--- src/rtl/fwd_hazard_ctrl_pkg.sv ---
// ---------------------------------------------------------------------------
// fwd_hazard_ctrl_pkg
// Shared definitions for the EX-stage forwarding / load-use hazard controller.
//   REG_AW       : register-index width (32 architectural registers, x0 = 0)
//   FWD_*        : operand-mux select encodings (11 is reserved, never driven)
//   stage_tag_t  : register tags carried by an in-flight instruction
//   TAG_BUBBLE   : all-zero tag, used for bubbles, flushes and reset
// ---------------------------------------------------------------------------
package fwd_hazard_ctrl_pkg;

    localparam int REG_AW = 5;

    localparam logic [1:0] FWD_RF  = 2'b00;   // ID/EX register-file value
    localparam logic [1:0] FWD_MEM = 2'b10;   // EX/MEM ALU result
    localparam logic [1:0] FWD_WB  = 2'b01;   // MEM/WB write-back data

    typedef struct packed {
        logic [REG_AW-1:0] rs1;
        logic [REG_AW-1:0] rs2;
        logic [REG_AW-1:0] rd;
        logic              regwrite;
        logic              memread;
    } stage_tag_t;

    localparam stage_tag_t TAG_BUBBLE = '0;

endpackage

--- src/rtl/fwd_hazard_ctrl_sel.sv ---
// ---------------------------------------------------------------------------
// fwd_sel_unit
// Priority compare of one EX source-register tag against the MEM and WB
// destination tags; produces the 2-bit operand-mux select.
//   src_rs       in  : EX-stage source register index
//   mem_rd       in  : MEM-stage destination register index
//   mem_regwrite in  : MEM-stage instruction writes the register file
//   wb_rd        in  : WB-stage destination register index
//   wb_regwrite  in  : WB-stage instruction writes the register file
//   sel          out : FWD_MEM / FWD_WB / FWD_RF
// ---------------------------------------------------------------------------
module fwd_sel_unit
    import fwd_hazard_ctrl_pkg::*;
#(
    parameter int AW = REG_AW
) (
    input  logic [AW-1:0] src_rs,
    input  logic [AW-1:0] mem_rd,
    input  logic          mem_regwrite,
    input  logic [AW-1:0] wb_rd,
    input  logic          wb_regwrite,
    output logic [1:0]    sel
);

    logic mem_hit;
    logic wb_hit;

    // x0 is hard-wired zero, so a write to it never produces a value to forward.
    assign mem_hit = mem_regwrite && (mem_rd != '0) && (mem_rd == src_rs);
    assign wb_hit  = wb_regwrite  && (wb_rd  != '0) && (wb_rd  == src_rs);

    // MEM holds the newer producer, so it wins when both stages match.
    always_comb begin
        sel = FWD_RF;
        if (mem_hit) begin
            sel = FWD_MEM;
        end else if (wb_hit) begin
            sel = FWD_WB;
        end
    end

endmodule

--- src/rtl/fwd_hazard_ctrl.sv ---
// ---------------------------------------------------------------------------
// fwd_hazard_ctrl
// Forwarding and load-use hazard controller for the EX stage of a 5-stage
// pipeline. Tracks register tags of in-flight instructions in EX/MEM/WB tag
// registers, drives the two operand-mux selects, and issues a one-cycle
// load-use stall (hold PC and IF/ID, bubble into EX).
//   clk_i          in  : clock, all state on rising edge
//   rst_i          in  : synchronous reset, active-high
//   id_valid_i     in  : ID instruction valid
//   id_rs1_i/rs2_i in  : ID source registers
//   id_rd_i        in  : ID destination register
//   id_regwrite_i  in  : ID instruction writes register file
//   id_memread_i   in  : ID instruction is a load
//   flush_i        in  : squash ID instruction, bubble into EX
//   fwd_a_o/b_o    out : operand-A / operand-B mux selects
//   stall_o        out : load-use stall
//   stall_cnt_o    out : saturating count of stall cycles since reset
// ---------------------------------------------------------------------------
module fwd_hazard_ctrl
    import fwd_hazard_ctrl_pkg::*;
#(
    parameter int REG_AW = fwd_hazard_ctrl_pkg::REG_AW,
    parameter int CNT_W  = 32
) (
    input  logic              clk_i,
    input  logic              rst_i,
    input  logic              id_valid_i,
    input  logic [REG_AW-1:0] id_rs1_i,
    input  logic [REG_AW-1:0] id_rs2_i,
    input  logic [REG_AW-1:0] id_rd_i,
    input  logic              id_regwrite_i,
    input  logic              id_memread_i,
    input  logic              flush_i,
    output logic [1:0]        fwd_a_o,
    output logic [1:0]        fwd_b_o,
    output logic              stall_o,
    output logic [CNT_W-1:0]  stall_cnt_o
);

    stage_tag_t        ex_reg, ex_next;
    logic [REG_AW-1:0] mem_rd_reg, wb_rd_reg;
    logic              mem_regwrite_reg, wb_regwrite_reg;
    logic [CNT_W-1:0]  stall_cnt_reg, stall_cnt_next;
    logic              stall;

    logic [REG_AW-1:0] ex_src   [2];
    logic [1:0]        fwd_sel  [2];

    // A squashed or invalid instruction never stalls; rd == 0 loads have no
    // real consumer dependency.
    assign stall = id_valid_i && !flush_i && ex_reg.memread && (ex_reg.rd != '0)
                && ((ex_reg.rd == id_rs1_i) || (ex_reg.rd == id_rs2_i));

    always_comb begin
        ex_next = TAG_BUBBLE;
        if (id_valid_i && !flush_i && !stall) begin
            ex_next.rs1      = id_rs1_i;
            ex_next.rs2      = id_rs2_i;
            ex_next.rd       = id_rd_i;
            ex_next.regwrite = id_regwrite_i;
            ex_next.memread  = id_memread_i;
        end
    end

    always_comb begin
        stall_cnt_next = stall_cnt_reg;
        if (stall && !(&stall_cnt_reg)) begin
            stall_cnt_next = stall_cnt_reg + 1'b1;
        end
    end

    always_ff @(posedge clk_i) begin
        if (rst_i) begin
            ex_reg           <= TAG_BUBBLE;
            mem_rd_reg       <= '0;
            mem_regwrite_reg <= 1'b0;
            wb_rd_reg        <= '0;
            wb_regwrite_reg  <= 1'b0;
            stall_cnt_reg    <= '0;
        end else begin
            ex_reg           <= ex_next;
            mem_rd_reg       <= ex_reg.rd;
            mem_regwrite_reg <= ex_reg.regwrite;
            wb_rd_reg        <= mem_rd_reg;
            wb_regwrite_reg  <= mem_regwrite_reg;
            stall_cnt_reg    <= stall_cnt_next;
        end
    end

    // Selects depend only on registered tags: no ID-input-to-select path.
    assign ex_src[0] = ex_reg.rs1;
    assign ex_src[1] = ex_reg.rs2;

    genvar gi;
    generate
        for (gi = 0; gi < 2; gi++) begin : g_fwd
            fwd_sel_unit #(
                .AW (REG_AW)
            ) u_sel (
                .src_rs       (ex_src[gi]),
                .mem_rd       (mem_rd_reg),
                .mem_regwrite (mem_regwrite_reg),
                .wb_rd        (wb_rd_reg),
                .wb_regwrite  (wb_regwrite_reg),
                .sel          (fwd_sel[gi])
            );
        end
    endgenerate

    assign fwd_a_o     = fwd_sel[0];
    assign fwd_b_o     = fwd_sel[1];
    assign stall_o     = stall;
    assign stall_cnt_o = stall_cnt_reg;

endmodule

--- config.mk ---
export PLATFORM = asap7
export DESIGN_NAME = fwd_hazard_ctrl
export DESIGN_NICKNAME = d
export VERILOG_FILES = /design/src/rtl/fwd_hazard_ctrl_pkg.sv /design/src/rtl/fwd_hazard_ctrl_sel.sv /design/src/rtl/fwd_hazard_ctrl.sv
export SDC_FILE = /design/constraint.sdc
export NUM_CORES = 1
export LEC_CHECK = 0
export BUFFER_PORTS_ARGS = -buffer_cell BUFx2_ASAP7_75t_R
export CORE_ASPECT_RATIO = 0.9
export CORE_MARGIN = 2.5
export CORE_UTILIZATION = 30
export CORNER = TC
export CTS_BUF_LIST = BUFx4_ASAP7_75t_R BUFx8_ASAP7_75t_R
export CTS_CLUSTER_DIAMETER = 10
export DETAILED_ROUTE_END_ITERATION = 10
export PLACE_DENSITY = 0.49
export SETUP_SLACK_MARGIN = 30.0
export SKIP_CTS_REPAIR_TIMING = 1
export SLEW_MARGIN = 20
export SYNTH_ARGS = -nofsm -noshare
export SYNTH_HDL_FRONTEND = slang
export SYNTH_SLANG_ARGS = --single-unit
--- constraint.sdc ---
# times in ps, capacitances in fF
create_clock -name clk_i -period 570 [get_ports clk_i]
set_input_delay 57 -clock clk_i [delete_from_list [all_inputs] [get_ports clk_i]]
set_output_delay 57 -clock clk_i [all_outputs]
set_load 3 [all_outputs]
==> results of run 1 <==
## synth_stat cells
cell	count
AND3x1	16
INVx2	1
NOR2x1	19
AND3x2	2
OAI21x1	8
NAND2x1	5
NOR3x1	6
XOR2x2	6
AND5x1	4
OR4x1	12
INVx1	38
AND2x2	31
BUFx6f	2
XNOR2x2	35
AO21x1	8
OR3x2	1
XNOR2x1	2
AND4x2	1
BUFx2	12
OR2x2	5
OA21x2	2
DFFHQNx1	61
AND4x1	7
OR3x1	13
OR5x1	9
BUFx3	3
OA211x2	9
AOI21x1	1
NAND3x1	1
## critical path, cell delays in order (launching register included)
cell and delay (ps):
DFFHQNx1 65, OR5x1 61, OR5x1 67, OR3x2 62
NAND2x1 90, XNOR2x2 51, AND2x2 20
## path summary, 6_finish.rpt
kind / endpoint / slack, ps / depth (start not counted)
setup / recovery: stall_cnt_o[0] / 137 / 6
hold reg to reg: mem_regwrite_reg / 46 / 1
hold / removal: ex_reg[0] / 14 / 2
setup reg to reg: stall_cnt_o[0] / 137 / 6
## layer usage
layer  up-vias  track usage  share of wire  wire length (µm)
M4          45       0.0182          0.085                78
M6           0            0              0                 0
M3         125       0.0623           0.40               369
M5           0       0.0268          0.080                73
M2        1476       0.0831           0.43               395
M7           -            0              0                 0
M1        1163            -              -                 -
## report_power, final
part           leakage (nW)  internal [mW]  total [mW]  switching, mW
Sequential             13.4          0.128       0.129        0.00141
Clock                  1.71         0.0396      0.0854         0.0458
Combinational          31.9        0.00758      0.0124        0.00482
Total                  47.0          0.175       0.227         0.0520
## area by class of cell
| class | instances | area share |
|---|---|---|
| flip-flops and latches | 61 | 0.353 |
| clock buffers | 11 | 0.0237 |
| well taps | 82 | 0.0475 |
| repair buffers | 58 | 0.0843 |
| multi-input cells | 203 | 0.451 |
| clock inverters | 5 | 0.00608 |
| inverters | 39 | 0.0342 |
## cells by family (layout without fill, tap and decap cells)
group                     Yosys count  count (layout)
and+or+nand+nor                   132             132
DFF                                61              61
buffers and inverters              56             113
xor gates and xnor gates           43              43
AOI/OAI and AO/OA                  28              28
==> impl_results.md, run 1 <==
- CORE AREA: 140 µm²
- Max frequency: 2310 MHz
- Post-synthesis compound-gate area fraction: 0.0688
- WS Path Type: reg -> reg
- Number of CTS-inserted buffers: 9
- Die width: 17.7 µm
- Clock root buffer: BUFx4
- Mapped cell area: 43.7 µm²
- Initial Utilization: 0.312
- Detail Placement HPWL: 727 µm
- Grt ovf: 0
- Setup crit end kind: register
- Pre-antenna DRT Iters: 2
- Clock Tree Buf Depth: 2
- Unrepaired setup endpoints after global routing: false
- FP Rows: 41
- Fin util: 0.360
- Main combinational cell family by area after synthesis: simple AND/OR/NAND/NOR gates
- Routed Antenna Nets: 0
- Cells after DPL: 443
- N_diodes: 0
- WL/cell: 2.00 µm
- Gpl congestion: 0.521
- P_leak: 47.0 nW
- Area contributors post-synth: DFFHQNx1, XNOR2x2, AND2x2
- Mapped Cells: 320
- Seq/Total Area, Yosys: 0.407
- Iter 0 DRT Violations: 64
- Clock latency on the worst-skew pair: 62 ps
- Clock Sink Count: 61
- Slew HR: 0.448
- PnR worst setup slack: 137 ps
- Drt total wl: 916 µm
- Crit path required time: 620 ps
- Skew final: 4.12 ps
- Tmin final: 433 ps
- # port buffers: 57
- Die area: 291 µm²
- Pre-CTS WS: 137 ps
- Vias after detailed routing: 2809
- CTS tree: done
- Final max-slew violation count: 0
- H-tree levels: 3
- DRC: 0
- Simple-gate portion of the synthesized area: 0.293
- Maximum vdd drop: 0.00105 V
- Area delta synth->final: 15.4%
- Critical Path Source: stall_cnt_o[10]
- Net count after synthesis: 341
- Setup violators final: 0
- Vias/cell: 6.12
- Maximum fanout along the worst path: 20
- Final Hold Fails: 0
- Num ports: 58
- # fillers: 686
- Adder-cell share of the synthesized area: 0
- Pwr Total: 0.227 mW
- Largest net degree at the start of global routing: 32
- Cell Area, Placed: 48.9 µm²
- Yosys reg bits: 61
- Vias in the first global route: 2680
- Max Cap Viol: 0
- Slew @ Worst Pin: 177 ps
- Post-synth top area share: 0.407
- YS warnings: 1
- Hold Path Origin: id_memread_i
- Total GRT Usage: 0.0383
- HP Class: in -> reg
- Footprint of the multi-input gates: 22.7 µm²
- Outcome: finished clean
- Area share of xor/xnor cells in the synthesized design: 0.159
- Synth Area per Inst: 0.136 µm²
- Most common cell after layout, fill and taps aside: DFFHQNx1
- FF/Latch Area: 17.8 µm²
- Global-route wire length before repair: 1.40 mm
- Worst Hold Slack: 14.4 ps
- Fin crit share: 0.760
- Startpoint types: register
- Commonest cells after routing, fill and taps aside: DFFHQNx1, BUFx2, INVx1
- Total negative slack: 0 ps
- Share of cells above drive strength 1: 0.443
- WP data arrival: 483 ps
- Post-synth cell types: 29
- Die height: 16.4 µm
- CTS clock-pin slew for the worst setup and hold paths: 20 ps
- Reg-to-reg startpoint: stall_cnt_o[10]
- Leading area contributor after synthesis: DFFHQNx1
- Final instance count without filler cells: 459
- Number of flip-flops in the largest register: 32
- Final Cell Area: 50.4 µm²
- Final nets: 393
- Power density over the cells: 4500 nW/µm²
Power figures use the tool's default switching activity.
==> run 2, diff against run 1 <==
--- a/config.mk
+++ b/config.mk
@@ -5,6 +5,7 @@
 export SDC_FILE = /design/constraint.sdc
 export NUM_CORES = 1
 export LEC_CHECK = 0
+export ABC_AREA = 1
 export BUFFER_PORTS_ARGS = -buffer_cell BUFx2_ASAP7_75t_R
 export CORE_ASPECT_RATIO = 0.9
 export CORE_MARGIN = 2.5
@@ -13,7 +14,7 @@
 export CTS_BUF_LIST = BUFx4_ASAP7_75t_R BUFx8_ASAP7_75t_R
 export CTS_CLUSTER_DIAMETER = 10
 export DETAILED_ROUTE_END_ITERATION = 10
-export PLACE_DENSITY = 0.49
+export PLACE_DENSITY = 0.5
 export SETUP_SLACK_MARGIN = 30.0
 export SKIP_CTS_REPAIR_TIMING = 1
 export SLEW_MARGIN = 20
==> constraint.sdc (replaced) <==
# times in ps, capacitances in fF
create_clock -name clk_i -period 380 [get_ports clk_i]
set_input_delay 38 -clock clk_i [delete_from_list [all_inputs] [get_ports clk_i]]
set_output_delay 38 -clock clk_i [all_outputs]
set_load 3 [all_outputs]
==> run 2 against run 1 <==
  * Clock skew is 0.17 ps lower
  * First-iteration DRC count is 56% lower
  * Final area rose by 31%
  * Hold slack worse by 6.3 ps
  * Register-to-register slack lost 83 ps
  * Via count up 31%
==> impl_results.md, run 2 <==
- Number of flip-flops in the largest register: 32
- Mapped Cells: 448
- CP most frequent cell: NOR2x1
- Most common cell after layout, fill and taps aside: NOR2x1
- Tmin final: 327 ps
- Slew HR: 0.482
- Total negative slack: 0 ps
- Global-route wire length before repair: 1.91 mm
- Routed Antenna Nets: 0
- Drt total wl: 1.25 mm
- Total GRT Usage: 0.0440
- Final Hold Fails: 0
- WP data arrival: 378 ps
- Fin util: 0.362
- Primary FF master, synth: DFFHQNx1
- HP Class: in -> reg
- Seq/Total Area, Yosys: 0.313
- Post-synth top area share: 0.313
- Cell with the most instances after synthesis: NOR2x1
- Share of cells above drive strength 1: 0.345
- Setup violators final: 0
- Final max-slew violation count: 0
- Maximum vdd drop: 0.00142 V
- Iter 0 DRT Violations: 28
- Detail Placement HPWL: 993 µm
- Die height: 18.1 µm
- Synth cell count leaders: NOR2x1, NAND2x1, DFFHQNx1, INVx1, XOR2x2
- Slew @ Worst Pin: 166 ps
- Area delta synth->final: 16.6%
- Fin crit share: 0.859
- Die width: 19.5 µm
- FP Rows: 47
- Synth Area per Inst: 0.127 µm²
- Clock root buffer: BUFx4
- Skew final: 3.95 ps
- P_leak: 60.0 nW
- Initial Utilization: 0.310
- Gpl congestion: 0.525
- Number of CTS-inserted buffers: 9
- Crit path required time: 432 ps
- Share of flip-flops with an asynchronous set or reset: 0
- Vias after detailed routing: 3693
- M2 wire length: 547 µm
- CTS tree: done
- Largest net degree at the start of global routing: 38
- DRC: 0
- Clock Tree Buf Depth: 2
- Pre-antenna DRT Iters: 3
- Commonest cells after routing, fill and taps aside: NOR2x1, BUFx2, NAND2x1
- Max frequency: 3060 MHz
- Power density over the cells: 5470 nW/µm²
- PnR worst setup slack: 53.5 ps
- Crit-path cells: NOR2x1, NAND2x2, NOR2x2, NAND2x2, NOR2x2, BUFx6f, INVx1, NAND2x1, NOR2x1, NOR2x1
- Post-synth cell types: 23
- CORE AREA: 183 µm²
- Unrepaired setup endpoints after global routing: false
- Grt ovf: 0
- Die area: 352 µm²
- Net count after synthesis: 469
- CTS clock-pin slew for the worst setup and hold paths: 24 ps
- Clock Sink Count: 61
- WL/cell: 1.99 µm
- Crit-path max cell delay: 69 ps
- # fillers: 932
- Vias/cell: 5.88
- Vias in the first global route: 3554
- Pre-CTS WS: 42.4 ps
- N_diodes: 0
- WS Path Type: reg -> reg
- Footprint of the multi-input gates: 35.6 µm²
- Clock latency on the worst-skew pair: 64 ps
- Setup crit end kind: register
- Startpoint types: register
- Leading area contributor after synthesis: DFFHQNx1
- Area contributors post-synth: DFFHQNx1, NOR2x1, XOR2x2
- Max Cap Viol: 0
- # port buffers: 57
- Yosys reg bits: 61
- Mapped cell area: 56.8 µm²
- Worst Hold Slack: 8.09 ps
- Cells after DPL: 590
- Maximum fanout along the worst path: 29
- Num ports: 58
- Slowest CP cell: DFFHQNx1
- FF/Latch Area: 17.8 µm²
- Final nets: 550
- Outcome: finished clean
- M4 WL: 85 µm
- Final instance count without filler cells: 628
- YS warnings: 1
- H-tree levels: 3
- Routed wl M3: 535 µm
==> run 2: cell types whose count changed in the layout (fill, tap and decap cells not counted), sizes merged, moves of 7 or more <==
cell	delta
NOR2	+70
NAND2	+66
XOR2	+37
AOI21	+34
XNOR2	-27
BUF	+26
OAI21	+23
AND3	-12
OR3	-11
AND2	-10
OR4	-10
OA211	-9
OR5	-9
AO21	-7
==> run 2: worst max-delay path: cells and delay by family (launching register included) <==
family	cells	cell delay, ps
buffers and inverters	2	54
DFF	1	69
and+or+nand+nor	8	184
==> run 2: worst paths after layout <==
path              slack (ps)                to  cells past startpoint           start
hold reg to reg           49  mem_regwrite_reg                      1       ex_reg[1]
setup / recovery          53   stall_cnt_o[22]                     10  stall_cnt_o[3]
setup reg to reg          53   stall_cnt_o[22]                     10  stall_cnt_o[3]
hold / removal             8         ex_reg[0]                      3    id_memread_i
==> run 2: logic make-up after synthesis <==
group                     synth area share
and+or+nand+nor                      0.336
DFF                                  0.313
AOI/OAI and AO/OA                    0.141
buffers and inverters               0.0601
xor gates and xnor gates             0.150
==> run 2: report_power, final <==
| group | total, mW | internal, mW | switching (mW) |
|---|---|---|---|
| clock network | 0.143 | 0.0599 | 0.0827 |
| registers | 0.193 | 0.191 | 0.00227 |
| logic | 0.0264 | 0.0145 | 0.0118 |
==> run 2: area by class of cell <==
type / count / share of cell area
inverter: 44 / 0.0291
clock inverter: 6 / 0.00859
multi-input combinational: 328 / 0.537
clock buffer: 10 / 0.0165
tap: 94 / 0.0414
timing repair buffer: 85 / 0.0986
sequential: 61 / 0.269
==> run 2: metrics by stage <==
| stage | power, mW | cell area, µm² |
|---|---|---|
| finish | 0.362 | 66.2 |
| CTS | 0.363 | 64.5 |
| detailed placement | 0.225 | 62.9 |
| global placement | 0.225 | 62.9 |
| global route | 0.374 | 66.2 |
| floorplan | 0.219 | 56.8 |
==> run 2: metal layers <==
metal	vias to the layer above	GRT usage	share of wire
M2	1956	0.0961	0.44
M4	45	0.0189	0.068
M5	0	0.0221	0.063
M1	1554	-	-
M7	-	0	0
M3	138	0.0788	0.43
M6	0	0	0
==> run 3, diff against run 2 <==
--- a/config.mk
+++ b/config.mk
@@ -7,7 +7,7 @@
 export LEC_CHECK = 0
 export ABC_AREA = 1
 export BUFFER_PORTS_ARGS = -buffer_cell BUFx2_ASAP7_75t_R
-export CORE_ASPECT_RATIO = 0.9
+export CORE_ASPECT_RATIO = 0.7
 export CORE_MARGIN = 2.5
 export CORE_UTILIZATION = 30
 export CORNER = TC
==> run 3 against run 2 <==
  * Combinational power is 4% higher
  * Sequential share of layout area is 0.11 points lower
  * Die area is 0.57% higher
  * Global-route usage hardly changed
  * Count of clock-buffer cells in the layout is 1 higher
  * Largest power group unchanged
  * Highest routed layer unchanged
==> impl_results.md, run 3 (synthesized netlist as in run 2, its figures left out) <==
- Slew HR: 0.482
- HP Class: in -> reg
- Final nets: 559
- H-tree levels: 3
- Flop-to-flop setup slack: 54 ps
- Hold Path Origin: id_rd_i[2]
- Final instance count without filler cells: 624
- CORE AREA: 181 µm²
- Cells after DPL: 580
- Clock latency on the worst-skew pair: 65 ps
- Vias in the first global route: 3512
- Setup crit end kind: register
- FF-to-FF path depth: 9
- Pre-CTS WS: 62.2 ps
- M2 wire length: 595 µm
- Max frequency: 3060 MHz
- Crit path required time: 434 ps
- # port buffers: 57
- Slew @ Worst Pin: 166 ps
- WHS Path Cells: 3
- Clock root buffer: BUFx4
- WL/cell: 2.07 µm
- Routed wl M3: 519 µm
- Outcome: finished clean
- Num ports: 58
- Most common cell after layout, fill and taps aside: NOR2x1
- WS Path Type: reg -> reg
- Vias after detailed routing: 3754
- Final Hold Fails: 0
- Total negative slack: 0 ps
- Number of CTS-inserted buffers: 9
- Share of cells above drive strength 1: 0.356
- Global-route wire length before repair: 1.94 mm
- Die height: 16.5 µm
- Pwr Total: 0.355 mW
- Number of flip-flops in the largest register: 32
- WHS Endpoint: ex_reg[4]
- Die width: 21.4 µm
- PnR worst setup slack: 53.7 ps
- Gpl congestion: 0.541
- Routed Antenna Nets: 0
- Fin crit share: 0.859
- Switching power total: 0.0852 mW
- Detail Placement HPWL: 1.02 mm
- Unrepaired setup endpoints after global routing: false
- N_diodes: 0
- CTS tree: done
- Pre-antenna DRT Iters: 2
- Drt total wl: 1.29 mm
- Int Power: 0.270 mW
- Setup violators final: 0
- Maximum fanout along the worst path: 26
- Iter 0 DRT Violations: 50
- Part of the power in registers: 0.545
- Final max-slew violation count: 0
- CTS clock-pin slew for the worst setup and hold paths: 20 ps
- Largest net degree at the start of global routing: 38
- Clock Sink Count: 61
- Max Cap Viol: 0
- Clock Tree Buf Depth: 2
- Sw Share: 0.240
- Commonest cells after routing, fill and taps aside: NOR2x1, BUFx2, NAND2x1
- FP Rows: 41
- Initial Utilization: 0.313
- M4 WL: 96 µm
- Power density over the cells: 5340 nW/µm²
- Crit Reg-Reg Endpoint: stall_cnt_o[17]
- Grt ovf: 0
- Reg-to-reg startpoint: ex_reg[6]
- # fillers: 902
- Vias/cell: 6.02
- P_leak: 61.6 nW
- Clock power share: 0.378
- Maximum vdd drop: 0.00151 V
- DRC: 0
- Combinational Power Share: 0.077
- Total GRT Usage: 0.0444
- Tmin final: 326 ps
- Area delta synth->final: 17.2%
- Die area: 354 µm²
- Skew final: 5.09 ps
- WP data arrival: 380 ps
- Startpoint types: register
run 3: cell types whose count changed in the layout (fill, tap and decap cells not counted), sizes merged:
cell | previous run | this run
INV | 50 | 48
BUF | 95 | 105
run 3: layout make-up:
type                       count  area [µm²]  area share
tap                           82        2.39      0.0359
clock inverter                 4       0.277     0.00416
sequential                    61        17.8       0.267
inverter                      44        1.92      0.0289
multi-input combinational    328        35.6       0.535
clock buffer                  11        1.27      0.0191
timing repair buffer          94        7.32       0.110
run 3: power groups by stage:
stage          Clock (mW)  Combinational [mW]  Sequential, mW
2_1_floorplan           0              0.0181           0.201
3_3_place_gp            0              0.0238           0.201
3_5_place_dp            0              0.0238           0.201
4_1_cts             0.139              0.0239           0.194
5_1_grt             0.145              0.0288           0.193
6_report            0.134              0.0275           0.193
run 3: worst max-delay path, cell delays in order (launching register included):
cell and delay (ps):
DFFHQNx1 67, BUFx3 28, XOR2x2 28, INVx1 12, NOR3x1 16, OAI21x1 58, NOR2x2 23, BUFx6f 35
NAND2x1 23, AOI21x1 12
run 3: metal layers:
layer	track usage	share of wire	vias to the layer above
M5	0.0194	0.062	0
M2	0.107	0.46	2011
M4	0.0200	0.074	50
M6	0	0	0
M7	0	0	-
M3	0.0730	0.40	122
M1	-	-	1571
run 3: worst max-delay path by stage:
stage,from,to
2_1_floorplan,stall_cnt_o[4],stall_cnt_o[0]
3_3_place_gp,ex_reg[5],stall_cnt_o[0]
3_5_place_dp,ex_reg[5],stall_cnt_o[20]
4_1_cts,ex_reg[4],stall_o
5_1_grt,ex_reg[5],stall_o
6_report,ex_reg[6],stall_cnt_o[17]
run 3: per-stage QoR:
stage                     hold slack (ps)   util  instance area (µm²)
after global routing                 2.66  0.367                 66.6
after detailed placement             49.6  0.346                 62.7
after global placement               50.1  0.346                 62.7
final                                8.00  0.367                 66.6
after CTS                           -9.68  0.355                 64.3
after floorplan                      45.0      -                 56.8
